## config.mk

```make
export PLATFORM = ihp-sg13g2
export DESIGN_NAME = ascii_num_decoder
export DESIGN_NICKNAME = d
export VERILOG_FILES = /design/src/rtl/ascii_pkg.sv /design/src/rtl/ascii_char_class.sv /design/src/rtl/ascii_num_decoder.sv
export SDC_FILE = /design/constraint.sdc
export NUM_CORES = 1
export LEC_CHECK = 0
export BUFFER_PORTS_ARGS = -buffer_cell sg13g2_buf_4
export CORE_MARGIN = 20
export CORE_UTILIZATION = 35
export CTS_CLUSTER_DIAMETER = 150
export DETAILED_ROUTE_END_ITERATION = 7
export PLACE_DENSITY_LB_ADDON = 0.08
export SYNTH_ARGS = -nofsm -noshare
export SYNTH_HDL_FRONTEND = slang
export SYNTH_SLANG_ARGS = --single-unit
```

## constraint.sdc

```tcl
create_clock -name clk -period 2.7 [get_ports clk]
set_input_delay 0.135 -clock clk [delete_from_list [all_inputs] [get_ports clk]]
set_output_delay 0.135 -clock clk [all_outputs]
set_load 0.02 [all_outputs]
```

## src/rtl/ascii_pkg.sv

```systemverilog
// Shared constants and types for the ASCII decimal number decoder:
// character codes, FSM state encoding and datapath widths.
package ascii_pkg;

    localparam int VALUE_W    = 16;
    localparam int ACC_W      = 17;
    localparam int MAX_DIGITS = 5;
    localparam int DIGITS_W   = 3;

    localparam logic [7:0] CHAR_DIGIT_BASE = 8'h30;
    localparam logic [7:0] CHAR_DIGIT_LAST = 8'h39;
    localparam logic [7:0] CHAR_SPACE      = 8'h20;
    localparam logic [7:0] CHAR_COMMA      = 8'h2C;
    localparam logic [7:0] CHAR_CR         = 8'h0D;
    localparam logic [7:0] CHAR_LF         = 8'h0A;
    localparam logic [7:0] CHAR_MINUS      = 8'h2D;

    localparam logic [ACC_W-1:0] LIMIT_UNSIGNED = 17'd65535;
    localparam logic [ACC_W-1:0] LIMIT_POS      = 17'd32767;
    localparam logic [ACC_W-1:0] LIMIT_NEG      = 17'd32768;

    typedef enum logic [1:0] {
        IDLE  = 2'd0,
        ACCUM = 2'd1,
        HOLD  = 2'd2,
        SKIP  = 2'd3
    } state_t;

endpackage

```

## src/rtl/ascii_char_class.sv

```systemverilog
// Combinational character classifier: digit, delimiter, minus sign and the
// binary value of a digit character.
module ascii_char_class
    import ascii_pkg::*;
(
    input  logic [7:0] in_data,
    output logic       is_digit,
    output logic       is_delim,
    output logic       is_minus,
    output logic [3:0] digit_value
);

    logic [7:0] offset;

    assign offset      = in_data - CHAR_DIGIT_BASE;
    assign digit_value = offset[3:0];
    assign is_digit    = (in_data >= CHAR_DIGIT_BASE) && (in_data <= CHAR_DIGIT_LAST);
    assign is_delim    = (in_data == CHAR_SPACE) || (in_data == CHAR_COMMA) ||
                         (in_data == CHAR_CR)    || (in_data == CHAR_LF);
    assign is_minus    = (in_data == CHAR_MINUS);

endmodule

```

## src/rtl/ascii_num_decoder.sv

```systemverilog
// Streaming ASCII decimal-to-binary decoder with ready/valid on both sides.
// Define ASCII_SIGN_EN to accept a leading '-' and emit two's complement values.
module ascii_num_decoder
    import ascii_pkg::*;
(
    input  logic                clk,
    input  logic                rst_n,
    input  logic                in_valid,
    input  logic [7:0]          in_data,
    output logic                in_ready,
    output logic                out_valid,
    input  logic                out_ready,
    output logic [VALUE_W-1:0]  out_value,
    output logic [DIGITS_W-1:0] out_digits,
    output logic                err
);

    logic                is_digit, is_delim, is_minus;
    logic [3:0]          digit_value;
    state_t              state, state_next;
    logic [ACC_W-1:0]    acc, acc_mac, limit;
    logic [VALUE_W-1:0]  mag;
    logic [DIGITS_W-1:0] digits;
    logic                neg, sign_char, accept;
    logic                err_next, load_digit, load_sign, step, latch_out;

    ascii_char_class u_char_class (
        .in_data     (in_data),
        .is_digit    (is_digit),
        .is_delim    (is_delim),
        .is_minus    (is_minus),
        .digit_value (digit_value)
    );

    assign accept  = in_valid && in_ready;
    assign acc_mac = acc * ACC_W'(10) + ACC_W'(digit_value);
    assign mag     = acc[VALUE_W-1:0];

`ifdef ASCII_SIGN_EN
    assign sign_char = is_minus;
    assign limit     = neg ? LIMIT_NEG : LIMIT_POS;
`else
    logic unused_minus;
    assign unused_minus = is_minus;
    assign sign_char    = 1'b0;
    assign limit        = LIMIT_UNSIGNED;
`endif

    always_ff @(posedge clk or negedge rst_n) begin
        if (!rst_n) begin
            state <= IDLE;
        end else begin
            // NOTE: sequential state uses non-blocking assignment so every register samples pre-edge values.
            state <= state_next;
        end
    end

    always_comb begin
        // NOTE: every combinational output gets a default first, so no path can infer a latch.
        state_next = state;
        err_next   = 1'b0;
        load_digit = 1'b0;
        load_sign  = 1'b0;
        step       = 1'b0;
        latch_out  = 1'b0;
        unique case (state)
            IDLE: begin
                if (accept) begin
                    if (is_digit) begin
                        load_digit = 1'b1;
                        state_next = ACCUM;
                    end else if (sign_char) begin
                        load_sign  = 1'b1;
                        state_next = ACCUM;
                    end else if (!is_delim) begin
                        err_next   = 1'b1;
                        state_next = SKIP;
                    end
                end
            end
            ACCUM: begin
                if (accept) begin
                    if (is_digit) begin
                        // The digit-count test comes first, so acc_mac is only trusted for acc <= 9999.
                        if ((digits >= DIGITS_W'(MAX_DIGITS)) || (acc_mac > limit)) begin
                            err_next   = 1'b1;
                            state_next = SKIP;
                        end else begin
                            step = 1'b1;
                        end
                    end else if (is_delim) begin
                        if (digits == '0) begin
                            err_next   = 1'b1;
                            state_next = IDLE;
                        end else begin
                            latch_out  = 1'b1;
                            state_next = HOLD;
                        end
                    end else begin
                        err_next   = 1'b1;
                        state_next = SKIP;
                    end
                end
            end
            HOLD: begin
                if (out_ready) begin
                    state_next = IDLE;
                end
            end
            SKIP: begin
                if (accept && is_delim) begin
                    state_next = IDLE;
                end
            end
            default: state_next = IDLE;
        endcase
    end

    always_comb begin
        in_ready  = (state != HOLD);
        out_valid = (state == HOLD);
    end

    always_ff @(posedge clk or negedge rst_n) begin
        if (!rst_n) begin
            acc        <= '0;
            digits     <= '0;
            neg        <= 1'b0;
            out_value  <= '0;
            out_digits <= '0;
            err        <= 1'b0;
        end else begin
            err <= err_next;
            if (load_digit) begin
                acc    <= ACC_W'(digit_value);
                digits <= DIGITS_W'(1);
                neg    <= 1'b0;
            end else if (load_sign) begin
                acc    <= '0;
                digits <= '0;
                neg    <= 1'b1;
            end else if (step) begin
                acc    <= acc_mac;
                digits <= digits + 1'b1;
            end
            if (latch_out) begin
                out_value  <= neg ? (~mag + 1'b1) : mag;
                out_digits <= digits;
            end
        end
    end

endmodule

```

## ihp-sg13g2_excerpts/config.mk

```make
# Excerpt of ihp-sg13g2/config.mk
# A value set with ?= is a default, which the design's own settings replace.
export DONT_USE_CELLS += \
sg13g2_lgcp_1 \
sg13g2_sighold \
sg13g2_slgcp_1 \
sg13g2_dfrbp_2
export CORE_MARGIN ?= 17.5
export PLACE_DENSITY ?= 0.65
export MIN_ROUTING_LAYER    ?= Metal2
export MAX_ROUTING_LAYER    ?= Metal5
```

## ihp-sg13g2_excerpts/tech.lef

```lef
# Excerpt of ihp-sg13g2/lef/sg13g2_tech.lef
LAYER Metal2
  TYPE ROUTING ;
  DIRECTION VERTICAL ;
  PITCH 0.48 ;
  WIDTH 0.20 ;
END Metal2
LAYER Metal3
  TYPE ROUTING ;
  DIRECTION HORIZONTAL ;
  PITCH 0.42 ;
  WIDTH 0.20 ;
END Metal3
LAYER Metal4
  TYPE ROUTING ;
  DIRECTION VERTICAL ;
  PITCH 0.48 ;
  WIDTH 0.20 ;
END Metal4
LAYER Metal5
  TYPE ROUTING ;
  DIRECTION HORIZONTAL ;
  PITCH 0.42 ;
  WIDTH 0.20 ;
END Metal5
# Excerpt of ihp-sg13g2/lef/sg13g2_stdcell.lef
SITE CoreSite
  CLASS CORE ;
  SIZE 0.48 BY 3.78 ;
END CoreSite
```

## ihp-sg13g2_excerpts/setRC.tcl

```tcl
# Excerpt of ihp-sg13g2/setRC.tcl
# Resistance in kohm and capacitance in pF, per um of wire. Final timing uses extracted values instead.
set_layer_rc -layer Metal2 -resistance 2.53519E-03 -capacitance 1.69121E-04
set_layer_rc -layer Metal3 -resistance 1.54329E-03 -capacitance 1.82832E-04
set_layer_rc -layer Metal4 -resistance 6.31424E-04 -capacitance 1.66454E-04
set_layer_rc -layer Metal5 -resistance 6.84051E-04 -capacitance 8.57431E-05
set_wire_rc -signal -resistance 2.07259E-03 -capacitance 1.73072E-04
set_wire_rc -clock -resistance 2.48603E-03 -capacitance 1.44812E-04
```

## ihp-sg13g2_excerpts/cells.lib

```liberty
/* Parts of the Liberty data used for synthesis and timing (excerpt, values as in the source).
   Cells: for some kinds of gate, the type with the most total area after synthesis of the first
   run. Some cells of the worst setup path after layout of the first run are included. Delay tables
   are given for some arcs of that path, cut to the rows and columns near its slews and loads. Where
   several tables fit an arc's edges, the slowest sets its delay; tables that set no delay on this
   path are left out. Further tables are examples, with their first few index points only.
   Everything else is left out. */
/* ihp-sg13g2/lib/sg13g2_stdcell_typ_1p20V_25C.lib */
library (sg13g2_stdcell_typ_1p20V_25C) {
  delay_model : table_lookup;
  capacitive_load_unit (1,pf);
  leakage_power_unit : "1pW";
  time_unit : "1ns";
  voltage_unit : "1V";
  input_threshold_pct_fall : 50;
  input_threshold_pct_rise : 50;
  nom_temperature : 25;
  nom_voltage : 1.2;
  output_threshold_pct_fall : 50;
  output_threshold_pct_rise : 50;
  slew_lower_threshold_pct_fall : 20;
  slew_lower_threshold_pct_rise : 20;
  slew_upper_threshold_pct_fall : 80;
  slew_upper_threshold_pct_rise : 80;
  operating_conditions (sg13g2_stdcell_typ_1p20V_25C) {
    process : 1;
    temperature : 25;
    voltage : 1.2;
  }
  power_lut_template (POWER_7x7ds1) {
    variable_1 : input_transition_time;
    variable_2 : total_output_net_capacitance;
  }
  lu_table_template (TIMING_DELAY_7x7ds1) {
    variable_1 : input_net_transition;
    variable_2 : total_output_net_capacitance;
  }
  power_lut_template (passive_POWER_7x1ds1) {
    variable_1 : input_transition_time;
  }
  cell (sg13g2_a22oi_1) {
    area : 10.8486;
    pin (Y) {
      direction : "output";
      function : "!((A1*A2)+(B1*B2))";
      max_capacitance : 0.3;
      timing () {
        related_pin : "A2";
        timing_sense : negative_unate;
        timing_type : combinational;
        when : "(A1 * B1)";
        cell_fall (TIMING_DELAY_7x7ds1) {
          index_1 ("0.0186, 0.0966, 0.174");
          index_2 ("0.001, 0.0234, 0.039");
          values ( \
            "0.0483823, 0.143352, 0.207556", \
            "0.0785711, 0.180684, 0.24529", \
            "0.0991092, 0.213344, 0.280313" \
          );
        }
      }
    }
    pin (A1) {
      direction : "input";
      capacitance : 0.00310361;
      rise_capacitance : 0.00308057;
      fall_capacitance : 0.00312665;
    }
    pin (A2) {
      direction : "input";
      capacitance : 0.00309569;
      rise_capacitance : 0.00314706;
      fall_capacitance : 0.00304433;
    }
    pin (B1) {
      direction : "input";
      capacitance : 0.00303787;
      rise_capacitance : 0.00317505;
      fall_capacitance : 0.0029007;
    }
    pin (B2) {
      direction : "input";
      capacitance : 0.00301539;
      rise_capacitance : 0.00307879;
      fall_capacitance : 0.002952;
    }
  }
  cell (sg13g2_buf_1) {
    area : 7.2576;
    pin (X) {
      direction : "output";
      function : "A";
      max_capacitance : 0.3;
      timing () {
        related_pin : "A";
        timing_sense : positive_unate;
        timing_type : combinational;
        cell_fall (TIMING_DELAY_7x7ds1) {
          index_1 ("0.0966, 0.174");
          index_2 ("0.0234, 0.039, 0.0648");
          values ( \
            "0.142136, 0.177085, 0.234525", \
            "0.163464, 0.198522, 0.256115" \
          );
        }
      }
    }
    pin (A) {
      direction : "input";
      capacitance : 0.00226339;
      rise_capacitance : 0.00229273;
      fall_capacitance : 0.00223405;
    }
  }
  cell (sg13g2_dfrbpq_1) {
    area : 48.9888;
    cell_leakage_power : 510.516;
    pin (Q) {
      direction : "output";
      function : "IQ";
      max_capacitance : 0.3;
      timing () {
        related_pin : "CLK";
        timing_sense : non_unate;
        timing_type : rising_edge;
        cell_rise (TIMING_DELAY_7x7ds1) {
          index_1 ("0.0186, 0.0966, 0.174");
          index_2 ("0.001, 0.0234, 0.039");
          values ( \
            "0.156312, 0.221556, 0.264872", \
            "0.193883, 0.259702, 0.303134", \
            "0.219552, 0.28525, 0.328671" \
          );
        }
      }
    }
    pin (CLK) {
      direction : "input";
      capacitance : 0.00276968;
      rise_capacitance : 0.00296935;
      fall_capacitance : 0.00253673;
      internal_power () {
        rise_power (passive_POWER_7x1ds1) {
          index_1 ("0.0186, 0.0966, 0.174");
          values ( \
            "0.0110468, 0.0106605, 0.0106869" \
          );
        }
      }
    }
    pin (D) {
      direction : "input";
      capacitance : 0.00141962;
      rise_capacitance : 0.00140953;
      fall_capacitance : 0.00142972;
    }
    pin (RESET_B) {
      direction : "input";
      capacitance : 0.00508666;
      rise_capacitance : 0.00509659;
      fall_capacitance : 0.00507838;
    }
    ff (IQ,IQN) {
      clear : "RESET_B'";
      clocked_on : "CLK";
      next_state : "D";
    }
  }
  cell (sg13g2_mux2_1) {
    area : 18.144;
    cell_leakage_power : 246.339;
    pin (X) {
      direction : "output";
      function : "(!S*A0)+(S*A1)";
      max_capacitance : 0.3;
    }
    pin (A0) {
      direction : "input";
      capacitance : 0.00278055;
      rise_capacitance : 0.00282301;
      fall_capacitance : 0.00273808;
    }
    pin (A1) {
      direction : "input";
      capacitance : 0.00288461;
      rise_capacitance : 0.0029269;
      fall_capacitance : 0.00284232;
    }
    pin (S) {
      direction : "input";
      capacitance : 0.00505031;
      rise_capacitance : 0.00509659;
      fall_capacitance : 0.00500403;
    }
  }
  cell (sg13g2_nand2_1) {
    area : 7.2576;
    cell_leakage_power : 81.2456;
    pin (Y) {
      direction : "output";
      function : "!(A*B)";
      max_capacitance : 0.3;
    }
    pin (A) {
      direction : "input";
      capacitance : 0.00288593;
      rise_capacitance : 0.00292764;
      fall_capacitance : 0.00284422;
    }
    pin (B) {
      direction : "input";
      capacitance : 0.00297812;
      rise_capacitance : 0.00309603;
      fall_capacitance : 0.0028602;
    }
  }
  cell (sg13g2_nand3b_1) {
    area : 12.7008;
    pin (Y) {
      direction : "output";
      function : "!(!A_N*B*C)";
      max_capacitance : 0.3;
      timing () {
        related_pin : "C";
        timing_sense : negative_unate;
        timing_type : combinational;
        cell_fall (TIMING_DELAY_7x7ds1) {
          index_1 ("0.174, 0.3294");
          index_2 ("0.001, 0.0234, 0.039");
          values ( \
            "0.10193, 0.253028, 0.347963", \
            "0.125252, 0.297875, 0.3982" \
          );
        }
      }
    }
    pin (A_N) {
      direction : "input";
      capacitance : 0.00222256;
      rise_capacitance : 0.00225252;
      fall_capacitance : 0.00219259;
    }
    pin (B) {
      direction : "input";
      capacitance : 0.00297309;
      rise_capacitance : 0.00307879;
      fall_capacitance : 0.00286738;
    }
    pin (C) {
      direction : "input";
      capacitance : 0.00298984;
      rise_capacitance : 0.00311115;
      fall_capacitance : 0.00286853;
    }
  }
  cell (sg13g2_nor4_2) {
    area : 21.7728;
    pin (Y) {
      direction : "output";
      function : "!(A+B+C+D)";
      max_capacitance : 0.6;
      timing () {
        related_pin : "A";
        timing_sense : negative_unate;
        timing_type : combinational;
        cell_rise (TIMING_DELAY_7x7ds1) {
          index_1 ("0.0186, 0.0966, 0.174, 0.3294");
          index_2 ("0.001, 0.0468");
          values ( \
            "0.111204, 0.386114", \
            "0.13666, 0.41212", \
            "0.153314, 0.431654", \
            "0.175937, 0.465974" \
          );
        }
      }
    }
    pin (A) {
      direction : "input";
      capacitance : 0.00575888;
      rise_capacitance : 0.00569235;
      fall_capacitance : 0.0058254;
    }
    pin (B) {
      direction : "input";
      capacitance : 0.00571716;
      rise_capacitance : 0.00569981;
      fall_capacitance : 0.0057345;
    }
    pin (C) {
      direction : "input";
      capacitance : 0.00567206;
      rise_capacitance : 0.00570015;
      fall_capacitance : 0.00564397;
    }
    pin (D) {
      direction : "input";
      capacitance : 0.00553397;
      rise_capacitance : 0.00571868;
      fall_capacitance : 0.00534926;
    }
  }
  cell (sg13g2_o21ai_1) {
    area : 9.072;
    cell_leakage_power : 126.64;
    pin (Y) {
      direction : "output";
      function : "!((A1+A2)*B1)";
      max_capacitance : 0.3;
      timing () {
        related_pin : "A2";
        timing_sense : negative_unate;
        timing_type : combinational;
        cell_rise (TIMING_DELAY_7x7ds1) {
          index_1 ("0.0186, 0.0966");
          index_2 ("0.001, 0.0234, 0.039");
          values ( \
            "0.0584838, 0.216364, 0.323736", \
            "0.0878974, 0.251992, 0.359716" \
          );
        }
      }
      internal_power () {
        related_pin : "B1";
        rise_power (POWER_7x7ds1) {
          index_1 ("0.0186, 0.0966, 0.174");
          index_2 ("0.001, 0.0234, 0.039");
          values ( \
            "0.00172614, 0.00224959, 0.00224182", \
            "0.00156982, 0.00200902, 0.00204874", \
            "0.00172095, 0.00186158, 0.00200056" \
          );
        }
      }
    }
    pin (A1) {
      direction : "input";
      capacitance : 0.00337155;
      rise_capacitance : 0.00346418;
      fall_capacitance : 0.00327892;
    }
    pin (A2) {
      direction : "input";
      capacitance : 0.0033406;
      rise_capacitance : 0.00352754;
      fall_capacitance : 0.00315366;
    }
    pin (B1) {
      direction : "input";
      capacitance : 0.00320963;
      rise_capacitance : 0.00329962;
      fall_capacitance : 0.00311964;
    }
  }
  cell (sg13g2_or4_1) {
    area : 14.5152;
    pin (X) {
      direction : "output";
      function : "(A+B+C+D)";
      max_capacitance : 0.3;
      timing () {
        related_pin : "A";
        timing_sense : positive_unate;
        timing_type : combinational;
        cell_fall (TIMING_DELAY_7x7ds1) {
          index_1 ("0.0186, 0.0966, 0.174");
          index_2 ("0.001, 0.0234, 0.039");
          values ( \
            "0.186325, 0.273292, 0.314355", \
            "0.21251, 0.299456, 0.341238", \
            "0.231399, 0.318971, 0.360401" \
          );
        }
      }
    }
    pin (A) {
      direction : "input";
      capacitance : 0.00258785;
      rise_capacitance : 0.00260102;
      fall_capacitance : 0.00257468;
    }
    pin (B) {
      direction : "input";
      capacitance : 0.00249715;
      rise_capacitance : 0.00253225;
      fall_capacitance : 0.00246206;
    }
    pin (C) {
      direction : "input";
      capacitance : 0.00246439;
      rise_capacitance : 0.00251537;
      fall_capacitance : 0.00241342;
    }
    pin (D) {
      direction : "input";
      capacitance : 0.00238229;
      rise_capacitance : 0.00248657;
      fall_capacitance : 0.00227801;
    }
  }
}
```

The excerpt's cells in the synthesized netlist of the first run
{"cell_type": "dfrbpq_1", "n": 41, "area_um2": 2008.5}
{"cell_type": "o21ai_1", "n": 59, "area_um2": 535.2}
{"cell_type": "mux2_1", "n": 23, "area_um2": 417.3}
{"cell_type": "nand2_1", "n": 56, "area_um2": 406.4}
{"cell_type": "a22oi_1", "n": 18, "area_um2": 195.3}
{"cell_type": "buf_1", "n": 19, "area_um2": 137.9}
{"cell_type": "nand3b_1", "n": 7, "area_um2": 88.9}
{"cell_type": "or4_1", "n": 5, "area_um2": 72.6}
{"cell_type": "nor4_2", "n": 3, "area_um2": 65.3}
{"cell_type": "other types (27)", "n": 299, "area_um2": 3253.2}
{"cell_type": "all cells", "n": 530, "area_um2": 7180.7}

Cell delays on the worst setup path of the routed design of the first run
Loads are pin plus wire capacitance. Wire resistance can move a delay away from a plain table lookup.
{"block": "layout_path_start", "kind": "reg2reg", "launch_clock_arrival_ns": 0.1713}
{"cell_type": "dfrbpq_1", "pins": "CLK -> Q", "edge_in_out": "rise -> rise", "input_wire_delay_ns": 0.0000, "input_slew_ns": 0.0298, "load_pF": 0.0285, "cell_delay_ns": 0.2409}
{"cell_type": "nor2b_1", "pins": "B_N -> Y", "edge_in_out": "rise -> rise", "input_wire_delay_ns": 0.0006, "input_slew_ns": 0.1214, "load_pF": 0.0090, "cell_delay_ns": 0.1594}
{"cell_type": "a22oi_1", "pins": "A2 -> Y", "edge_in_out": "rise -> fall", "input_wire_delay_ns": 0.0001, "input_slew_ns": 0.0958, "load_pF": 0.0104, "cell_delay_ns": 0.1209}
{"cell_type": "o21ai_1", "pins": "A2 -> Y", "edge_in_out": "fall -> rise", "input_wire_delay_ns": 0.0001, "input_slew_ns": 0.0907, "load_pF": 0.0223, "cell_delay_ns": 0.2413}
{"cell_type": "xnor2_1", "pins": "A -> Y", "edge_in_out": "rise -> fall", "input_wire_delay_ns": 0.0002, "input_slew_ns": 0.2483, "load_pF": 0.0170, "cell_delay_ns": 0.2008}
{"cell_type": "nor4_2", "pins": "A -> Y", "edge_in_out": "fall -> rise", "input_wire_delay_ns": 0.0002, "input_slew_ns": 0.1399, "load_pF": 0.0156, "cell_delay_ns": 0.2340}
{"cell_type": "nand3b_1", "pins": "C -> Y", "edge_in_out": "rise -> fall", "input_wire_delay_ns": 0.0002, "input_slew_ns": 0.1925, "load_pF": 0.0108, "cell_delay_ns": 0.1719}
{"cell_type": "buf_1", "pins": "A -> X", "edge_in_out": "fall -> fall", "input_wire_delay_ns": 0.0001, "input_slew_ns": 0.1256, "load_pF": 0.0262, "cell_delay_ns": 0.1561}
{"cell_type": "or4_1", "pins": "A -> X", "edge_in_out": "fall -> fall", "input_wire_delay_ns": 0.0004, "input_slew_ns": 0.0878, "load_pF": 0.0139, "cell_delay_ns": 0.2594}
{"cell_type": "nor4_1", "pins": "A -> Y", "edge_in_out": "fall -> rise", "input_wire_delay_ns": 0.0002, "input_slew_ns": 0.0773, "load_pF": 0.0080, "cell_delay_ns": 0.2181}
{"cell_type": "nor4_2", "pins": "B -> Y", "edge_in_out": "rise -> fall", "input_wire_delay_ns": 0.0001, "input_slew_ns": 0.1911, "load_pF": 0.0171, "cell_delay_ns": 0.1142}
{"cell_type": "or4_1", "pins": "C -> X", "edge_in_out": "fall -> fall", "input_wire_delay_ns": 0.0005, "input_slew_ns": 0.0737, "load_pF": 0.0033, "cell_delay_ns": 0.1932}
{"cell_type": "nand3_1", "pins": "B -> Y", "edge_in_out": "fall -> rise", "input_wire_delay_ns": 0.0000, "input_slew_ns": 0.0427, "load_pF": 0.0059, "cell_delay_ns": 0.0530}
{"block": "layout_path_end", "t_arrival_ns": 2.5373, "required_time_ns": 2.7481, "slack_ns": 0.2108}

==> impl_metrics.csv, run 1 <==
group,metric,value,unit
outcome,status,"finished, final reports clean",
timing,finalSetupTns,0,ps
routing,wl_per_cell,25.2,um
grt,grt.total_usage,6.21,%
pwr,p_leak,791,nW
logic_synthesis,yosysTopAreaCell,"dfrbpq_1",
routing,vias_per_cell,6.28,
floorplanning,num_io_pins,34,
logic_synthesis,synth_top_cell_area_share,28.0,%
clock_tree,clockBufferDepth,2,
final_layout,diodes,0,
clock_tree,cts_tree,"built",
logic_synthesis,syn_area,0.00718,sq mm
place,pre_cts_slack,93.4,ps
clock_tree,cts_buffers,9,
worst_setup_path,crit_path_max_incr_delay,260,ps
logic_synthesis,yosys_register_bits,41,
place,port_buffers,33,
routing,metal4_length,254,um
floorplanning,row_count,37,
timing,fmax,402,MHz
final_layout,syn_to_final_growth,9.10,%
grt,grt_pass1_wl,24500,um
place,dp.final_hpwl,12200,um
grt,grt_overflow,0,
logic_synthesis,yosys-top-cells-area,"dfrbpq_1 (28%), o21ai_1 (7.5%), mux2_1 (5.8%)",
grt,grt_antenna_before_repair,0,
logic_synthesis,yosys_warnings,1,
worst_setup_path,end_kind,"flop",
clock_tree,htree_levels,3,
place,gp_congestion,0.490,
final_layout,nets,614,
worst_setup_path,critical_path_buf_inv_count,1,
clock_tree,cts_hold_buf,0,
logic_synthesis,syn_inst,530,
routing,drtIter0Drc,247,
final_layout,drive_above_1_share,11.9,%
routing,routed_wl,15300,um
floorplanning,fp.dieW,183,um
timing,drv_fanout,0,
clock_tree,clkSinkCount,41,
routing,vias,3813,
clock_tree,cts_root_buf,"buf_8",
worst_setup_path,cp.arrival,2540,ps
timing,slew_violations,0,
routing,final_antenna_net_count,0,
floorplanning,die_h,183,um
routing,drc_errors,0,
worst_setup_path,worstPathCellList,"nor2b_1, a22oi_1, o21ai_1, xnor2_1, nor4_2, nand3b_1, buf_1, or4_1, nor4_1, nor4_2, or4_1, nand3_1",
timing,min_period,2490,ps
min_path,worstHoldPathType,"in2reg",
logic_synthesis,yosysUniqueCellTypes,36,
routing,drt-metal2-wl,8270,um
flow_run,drv_cap,0,
timing,rsz0062_at_grt,"false",
floorplanning,tapCellCount,0,
timing,hold_viol_final,0,
grt,grt_max_degree,9,
timing,fin_crit_sh,92.2,%
floorplanning,die-area,0.0336,sq mm
timing,finalClockSkew,3.40,ps
timing,setup_viol,0,
clock_tree,insertion_delay,170,ps
logic_synthesis,synthFlopType,"dfrbpq_1",
clock_tree,path_clk_slew,30,ps
logic_synthesis,syn_nets,542,
routing,wl_metal3,6780,um
logic_synthesis,seq_area_frac_synth,28.0,%
worst_setup_path,path_max_fanout,6,
grt,grt_pass1_vias,3821,
worst_setup_path,cp-start-kind,"flop",
worst_setup_path,crit_slowest_cell,"or4_1",
floorplanning,core,0.0200,sq mm
timing,worst_slack,211,ps
routing,drtPass1Iterations,4,
worst_setup_path,path_class,"reg2reg",
timing,worst_pin_slew,407,ps
worst_setup_path,crit_family,"simple AND/OR/NAND/NOR gates",
pwr,p_per_area,263,mW/mm^2
timing,max_slew_margin,83.8,%
logic_synthesis,postSynthAreaPerCell,13.5,sq um
worst_setup_path,crit_required,2750,ps
pwr,irDropWorstVdd,2.88,mV
floorplanning,start_util,35.9,%
[cell usage after synthesis, types with 2 or more instances]
| library cell | number |
|---|---|
| nand2_1 | 56 |
| or4_1 | 5 |
| nor2b_1 | 15 |
| xnor2_1 | 22 |
| buf_2 | 11 |
| buf_8 | 12 |
| nand3b_1 | 7 |
| or3_1 | 8 |
| a21o_1 | 13 |
| nor3_1 | 12 |
| inv_2 | 2 |
| nand2b_1 | 24 |
| a21oi_1 | 26 |
| or2_1 | 12 |
| buf_4 | 8 |
| xor2_1 | 12 |
| nor2_2 | 2 |
| inv_1 | 21 |
| o21ai_1 | 59 |
| dfrbpq_1 | 41 |
| and3_1 | 3 |
| nand3_1 | 16 |
| nand4_1 | 4 |
| and4_1 | 3 |
| nand2_2 | 3 |
| a22oi_1 | 18 |
| mux2_1 | 23 |
| nor4_1 | 8 |
| buf_16 | 2 |
| nor4_2 | 3 |
| a221oi_1 | 11 |
| buf_1 | 19 |
| nor2_1 | 30 |
| and2_1 | 17 |
[worst reg2reg max path, stage delays in order, from the launching register on]
cell	delay (ps)
dfrbpq_1	240
nor2b_1	160
a22oi_1	120
o21ai_1	240
xnor2_1	200
nor4_2	230
nand3b_1	170
buf_1	160
or4_1	260
nor4_1	220
nor4_2	110
or4_1	190
nand3_1	50
[flip-flops by register name, summed over array words and instances, names as in the netlist]
| name | cells |
|---|---|
| acc | 16 |
| digits | 3 |
| err | 1 |
| out_digits | 3 |
| out_value | 16 |
| state | 2 |
[layer usage]
metal	share of wire, %	GRT usage [%]
Metal3	44	9.97
Metal5	0	0
Metal2	54	15.5
Metal4	1.7	0
[logic make-up (layout without fill, tap and decap cells)]
group / count (synthesis) / after routing / share of synthesized area (%)
compound gates: 127 / 127 / 18.0
mux: 23 / 23 / 5.81
xor+xnor: 34 / 34 / 6.87
simple gates: 230 / 230 / 29.4
buf+inv: 75 / 152 / 11.9
flops: 41 / 41 / 28.0
[where the power goes]
group          switching, mW  internal [mW]
clock                  0.171          0.253
combinational          0.368          0.309
sequential            0.0478          0.908
total                  0.587           1.47
[path summary, 6_finish.rpt]
| path | cells after the start | startpoint | end | slack, ps |
|---|---|---|---|---|
| setup / recovery | 12 | acc[5]$_DFFE_PN0P_ | acc[3]$_DFFE_PN0P_ | 210 |
| hold / removal | 2 | in_valid | state[0]$_DFFE_PN0P_ | 130 |
| setup reg to reg | 12 | acc[5]$_DFFE_PN0P_ | acc[3]$_DFFE_PN0P_ | 210 |
| hold reg to reg | 2 | out_value[11]$_DFFE_PN0P_ | out_value[11]$_DFFE_PN0P_ | 280 |
| max in group asynchronous | 3 | rst_n | acc[0]$_DFFE_PN0P_ | 1990 |
| min in group asynchronous | 1 | rst_n | out_value[15]$_DFFE_PN0P_ | 170 |
[final cells by class]
type / instances / area [sq um]
clock buffers: 9 / 212
multi-input cells: 414 / 4320
inverters: 23 / 129
flip-flops and latches: 41 / 2010
fillers: 1338 / 12200
clock inverters: 7 / 38.1
repair buffers: 113 / 1120
[layout by cell type (no fill, tap or decap), types with 2 or more instances in the layout]
cell	netlist	layout
nand4_1	4	4
or4_1	5	5
nor2b_1	15	15
inv_1	21	28
nand2_2	3	4
nand2_1	56	55
a21o_1	13	13
nor4_2	3	3
mux2_1	23	23
nand3_1	16	16
nand2b_1	24	24
and3_1	3	3
a21oi_1	26	26
a22oi_1	18	18
and2_1	17	17
or2_1	12	12
or3_1	8	8
nor2_1	30	29
buf_4	8	34
nor2_2	2	3
xnor2_1	22	22
o21ai_1	59	59
and4_1	3	3
dfrbpq_1	41	40
buf_1	19	65
buf_8	12	11
xor2_1	12	12
buf_2	11	12
a221oi_1	11	11
nand3b_1	7	7
nor4_1	8	8
inv_2	2	2
nor3_1	12	12
[per-stage QoR]
stage	total power, mW	hold slack, ps	std cells	cell area (sq um)	utilization (%)
after floorplan	1.46	204	530	7180	-
after global placement	1.63	279	584	7500	37.5
after detailed placement	1.63	279	584	7500	37.5
after CTS	2.06	107	600	7750	38.8
after global routing	2.18	106	607	7830	39.2
final	2.06	126	607	7830	39.2
[timing repair]
| action | 4_1_cts | 5_1_grt |
|---|---|---|
| endpoints found under the hold margin | 0 | 0 |
| endpoints found under the setup margin | 0 | 19 |
| gates resized for setup | 0 | 10 |
| setup buffers | 0 | 7 |
(Power assumes the default switching activity.)
==> run 2: changes to the inputs <==
--- a/config.mk
+++ b/config.mk
@@ -10,6 +10,7 @@
 export CORE_UTILIZATION = 35
 export CTS_CLUSTER_DIAMETER = 150
 export DETAILED_ROUTE_END_ITERATION = 7
+export GPL_TIMING_DRIVEN = 1
 export PLACE_DENSITY_LB_ADDON = 0.08
 export SYNTH_ARGS = -nofsm -noshare
 export SYNTH_HDL_FRONTEND = slang
==> constraint.sdc (replaced) <==
create_clock -name clk -period 3 [get_ports clk]
set_input_delay 0.15 -clock clk [delete_from_list [all_inputs] [get_ports clk]]
set_output_delay 0.15 -clock clk [all_outputs]
set_load 0.02 [all_outputs]
==> impl_metrics.csv, run 2 (same netlist as run 1, synthesis figures left out) <==
group,metric,value,unit
outcome,status,"finished, final reports clean",
timing,fin_crit_sh,88.5,%
timing,max_slew_margin,84.9,%
routing,drtPass1Iterations,4,
clock_tree,htree_levels,3,
worst_setup_path,ff2ff_setup_slack,350,ps
place,pre_cts_slack,355,ps
routing,drtIter0Drc,172,
final_layout,drive_above_1_share,9.71,%
routing,final_antenna_net_count,0,
pwr,p_leak,801,nW
floorplanning,die_h,183,um
place,placed_area,0.00737,sq mm
worst_setup_path,worstSetupEndpoint,"acc[5]$_DFFE_PN0P_",
timing,slew_violations,0,
worst_setup_path,worstPathCellList,"buf_1, buf_1, nand2_1, mux2_1, a21oi_1, nor4_1, a221oi_1, o21ai_1, nand3_1, and4_1, o21ai_1, buf_1, buf_2, mux2_1, nor2_1",
clock_tree,cts_buffers,9,
timing,min_period,2650,ps
routing,wl_per_cell,25.7,um
routing,wl_metal3,6830,um
grt,grt_pass1_vias,3766,
min_path,min_from,"in_valid",
worst_setup_path,path_common_cell,"buf_1",
timing,finalClockSkew,5.24,ps
clock_tree,cts_setup_buffers,0,
pwr,p_total,1.83,mW
pwr,irDropWorstVdd,3.15,mV
place,gp_congestion,0.492,
timing,hold_viol_final,0,
floorplanning,tapCellCount,0,
routing,routed_wl,15100,um
worst_setup_path,cp-start-kind,"flop",
clock_tree,path_clk_slew,30,ps
grt,grt_overflow,0,
floorplanning,start_util,35.9,%
grt,grt_pass1_wl,24100,um
min_path,worstHoldPathType,"in2reg",
timing,worst_slack,346,ps
worst_setup_path,crit_slowest_cell,"nor4_1",
floorplanning,row_count,37,
grt,grt.total_usage,6.14,%
grt,grt_antenna_before_repair,0,
timing,worst_pin_slew,378,ps
timing,setup_viol,0,
final_layout,top_regs,"acc (16), out_value (16)",
worst_setup_path,path_class,"reg2reg",
floorplanning,die-area,0.0336,sq mm
worst_setup_path,r2r-end,"acc[5]$_DFFE_PN0P_",
final_layout,mostFrequentLayoutCell,"o21ai_1",
place,port_buffers,33,
floorplanning,fp.dieW,183,um
timing,finalSetupTns,0,ps
worst_setup_path,cp.arrival,2700,ps
final_layout,final_cell_area,0.00762,sq mm
final_layout,syn_to_final_growth,6.16,%
clock_tree,cts-resized-gates,0,
routing,drc_errors,0,
clock_tree,clkSinkCount,41,
worst_setup_path,crit_path_max_incr_delay,310,ps
worst_setup_path,r2r_start,"acc[5]$_DFFE_PN0P_",
floorplanning,core,0.0200,sq mm
clock_tree,cts_hold_buf,0,
timing,fmax,377,MHz
worst_setup_path,crit_required,3050,ps
clock_tree,cts_tree,"built",
clock_tree,insertion_delay,180,ps
worst_setup_path,path_max_fanout,8,
routing,vias_per_cell,6.39,
clock_tree,clockBufferDepth,2,
timing,rsz0062_at_grt,"false",
final_layout,final_cell_mix,"o21ai_1 (59), buf_1 (57), nand2_1 (56), dfrbpq_1 (41), buf_4 (33)",
routing,drt-metal2-wl,8120,um
grt,grt_max_degree,9,
worst_setup_path,worstSetupStartpoint,"acc[5]$_DFFE_PN0P_",
final_layout,fillCellCount,1345,
floorplanning,num_io_pins,34,
routing,vias,3748,
flow_run,drv_cap,0,
final_layout,diodes,0,
worst_setup_path,ff2ff_path_depth,15,
timing,holdWs,136,ps
worst_setup_path,end_kind,"flop",
pwr,p_per_area,240,mW/mm^2
clock_tree,cts_root_buf,"buf_8",
place,dp.final_hpwl,12200,um
timing,drv_fanout,0,
final_layout,nets,594,
routing,metal4_length,161,um
==> run 2: where the power goes <==
part | total, mW | switching [mW] | internal, mW
clock | 0.389 | 0.160 | 0.228
combinational | 0.582 | 0.323 | 0.259
sequential | 0.861 | 0.0442 | 0.817
total | 1.83 | 0.528 | 1.30
==> run 2: worst max-delay path, delay by kind of cell (launching register included) <==
family / cells / cell delay [ps]
muxes: 2 / 270
buffers and inverters: 4 / 560
DFF: 1 / 260
AOI/OAI and AO/OA: 4 / 700
and+or+nand+nor: 5 / 730
==> run 2: layer usage <==
metal | GRT usage [%] | up-vias | share of wire (%)
Metal5 | 0 | - | 0
Metal3 | 10.2 | 49 | 45
Metal2 | 14.9 | 1734 | 54
Metal1 | - | 1965 | -
Metal4 | 0 | 0 | 1.1
==> run 2: worst min-delay path by stage <==
stage	slack, ps	depth (start not counted)	endpoint
after detailed placement	280	2	out_value[11]$_DFFE_PN0P_
after global routing	120	2	state[0]$_DFFE_PN0P_
final	140	2	state[0]$_DFFE_PN0P_
after floorplan	220	1	state[0]$_DFFE_PN0P_
after global placement	280	2	out_value[11]$_DFFE_PN0P_
after CTS	130	2	state[0]$_DFFE_PN0P_
==> run 2: layout make-up <==
cell class	count	area (sq um)	area share, %
clock buffers	9	212	2.78
clock inverters	7	38.1	0.500
inverters	23	129	1.69
multi-input cells	414	4320	56.6
flip-flops and latches	41	2010	26.3
repair buffers	93	920	12.1
==> run 2: metrics by stage <==
step	instances	utilization, %
global placement	571	36.9
finish	587	38.1
detailed placement	571	36.9
CTS	587	38.1
floorplan	530	-
global route	587	38.1
==> run 3: changes to the inputs <==
--- a/config.mk
+++ b/config.mk
@@ -7,7 +7,7 @@
 export LEC_CHECK = 0
 export BUFFER_PORTS_ARGS = -buffer_cell sg13g2_buf_4
 export CORE_MARGIN = 20
-export CORE_UTILIZATION = 35
+export CORE_UTILIZATION = 45
 export CTS_CLUSTER_DIAMETER = 150
 export DETAILED_ROUTE_END_ITERATION = 7
 export GPL_TIMING_DRIVEN = 1
==> impl_metrics.csv, run 3 (same netlist as run 1, synthesis figures left out) <==
group,metric,value,unit
outcome,status,"finished, final reports clean",
routing,wl_per_cell,24.9,um
clock_tree,clkSinkCount,41,
routing,vias,3812,
timing,finalClockSkew,5.29,ps
floorplanning,tapCellCount,0,
worst_setup_path,critical_path_buf_inv_count,4,
worst_setup_path,crit_required,3100,ps
timing,setup_viol,0,
pwr,p_sw,0.506,mW
floorplanning,die-area,0.0277,sq mm
clock_tree,path_clk_slew,50,ps
timing,fin_crit_sh,92.2,%
final_layout,final_core_util,49.7,%
grt,grt_pass1_wl,23500,um
min_path,worstHoldPathType,"in2reg",
timing,finalSetupTns,0,ps
flow_run,drv_cap,0,
final_layout,top_regs,"acc (16), out_value (16)",
worst_setup_path,end_kind,"flop",
pwr,pwr-share-comb,34.6,%
grt,grt.total_usage,7.08,%
pwr,p_leak,510,nW
pwr,seqPwrFrac,50.3,%
final_layout,drive_above_1_share,9.83,%
timing,worst_slack,234,ps
timing,holdWs,71.6,ps
routing,vias_per_cell,6.46,
floorplanning,start_util,47.2,%
clock_tree,insertion_delay,230,ps
timing,min_period,2770,ps
worst_setup_path,crit_path_max_incr_delay,270,ps
floorplanning,row_count,32,
min_path,min_from,"in_valid",
floorplanning,fp.dieW,166,um
worst_setup_path,crit_family,"compound AO/OA/AOI/OAI gates",
pwr,clockPowerShare,15.1,%
routing,final_antenna_net_count,0,
final_layout,syn_to_final_growth,5.36,%
floorplanning,die_h,166,um
grt,grt_overflow,0,
pwr,internal-power,1.19,mW
clock_tree,clockBufferDepth,2,
place,dp.final_hpwl,11600,um
timing,rsz0062_at_grt,"false",
timing,fmax,361,MHz
routing,routed_wl,14700,um
clock_tree,htree_levels,3,
routing,drtPass1Iterations,4,
timing,hold_viol_final,0,
worst_setup_path,cp-start-kind,"flop",
pwr,irDropWorstVdd,8.40,mV
grt,grt_pass1_vias,3746,
pwr,switching_share,29.8,%
floorplanning,core,0.0152,sq mm
final_layout,diodes,0,
floorplanning,num_io_pins,34,
grt,grt_max_degree,9,
place,pre_cts_slack,196,ps
clock_tree,cts_root_buf,"buf_4",
place,port_buffers,33,
final_layout,fillCellCount,937,
routing,drc_errors,0,
timing,drv_fanout,0,
worst_setup_path,worstSetupStartpoint,"acc[3]$_DFFE_PN0P_",
pwr,p_per_area,224,mW/mm^2
worst_setup_path,crit_slowest_cell,"a221oi_1",
timing,slew_violations,0,
worst_setup_path,worstPathCellList,"buf_1, nor2b_1, a22oi_1, o21ai_1, mux2_1, a221oi_1, nand3b_1, buf_2, nor4_2, a22oi_1, o21ai_1, buf_1, buf_1, o21ai_1, a22oi_1",
worst_setup_path,path_class,"reg2reg",
grt,grt_antenna_before_repair,0,
routing,drtIter0Drc,269,
worst_setup_path,path_max_fanout,8,
final_layout,nets,597,
worst_setup_path,r2r_start,"acc[3]$_DFFE_PN0P_",
timing,max_slew_margin,78.9,%
timing,worst_pin_slew,529,ps
clock_tree,cts_buffers,9,
clock_tree,cts_tree,"built",
worst_setup_path,cp.arrival,2870,ps
place,gp_congestion,0.508,
final_layout,final_cell_mix,"o21ai_1 (59), buf_1 (59), nand2_1 (56), buf_4 (42), dfrbpq_1 (41)",
clock_tree,cts_hold_buf,0,
[run 3: changes by cell type in the layout (fill, tap and decap cells not counted), sizes merged]
cell / before / now
buf: 102 / 105
[run 3: worst paths after layout]
path / to / slack, ps / cells after the start
max reg2reg: acc[2]$_DFFE_PN0P_ / 230 / 15
max: acc[2]$_DFFE_PN0P_ / 230 / 15
min: state[0]$_DFFE_PN0P_ / 70 / 2
min in group asynchronous: acc[15]$_DFFE_PN0P_ / 110 / 1
min reg2reg: out_value[2]$_DFFE_PN0P_ / 290 / 2
max in group asynchronous: acc[8]$_DFFE_PN0P_ / 2370 / 3
[run 3: layout make-up]
cell class                      instances  area [sq um]  share of cell area (%)
Multi-Input combinational cell        414          4320                    57.1
Sequential cell                        41          2010                    26.5
Timing Repair Buffer                   96           943                    12.5
Clock buffer                            9           131                    1.73
Inverter                               23           129                    1.70
Clock inverter                          7          38.1                   0.504
[run 3: routing by layer]
layer	up-vias	wire length (um)	part of all wire (%)	GRT usage, %
Metal1	1966	-	-	-
Metal2	1770	7970	54	18.3
Metal3	76	6350	43	10.9
Metal4	0	360	2.5	0
Metal5	-	0	0	0
[run 3: repair_timing]
item / in CTS / in global routing
gates resized for setup: 0 / 0
setup buffers: 0 / 5
endpoints found under the setup margin: 0 / 6
[run 3: power by group through the flow]
stage                     clock network, mW  logic, mW  registers (mW)
after floorplan                           0      0.449           0.866
after global placement                    0      0.571           0.865
after detailed placement                  0      0.579           0.866
after CTS                             0.263      0.582           0.856
after global routing                  0.286      0.644           0.862
final                                 0.256      0.587           0.855
[run 3: metrics by stage]
step | power (mW) | cells | area [sq um]
finish | 1.70 | 590 | 7570
global route | 1.79 | 590 | 7570
CTS | 1.70 | 585 | 7530
detailed placement | 1.44 | 569 | 7360
global placement | 1.44 | 569 | 7360
floorplan | 1.32 | 530 | 7180
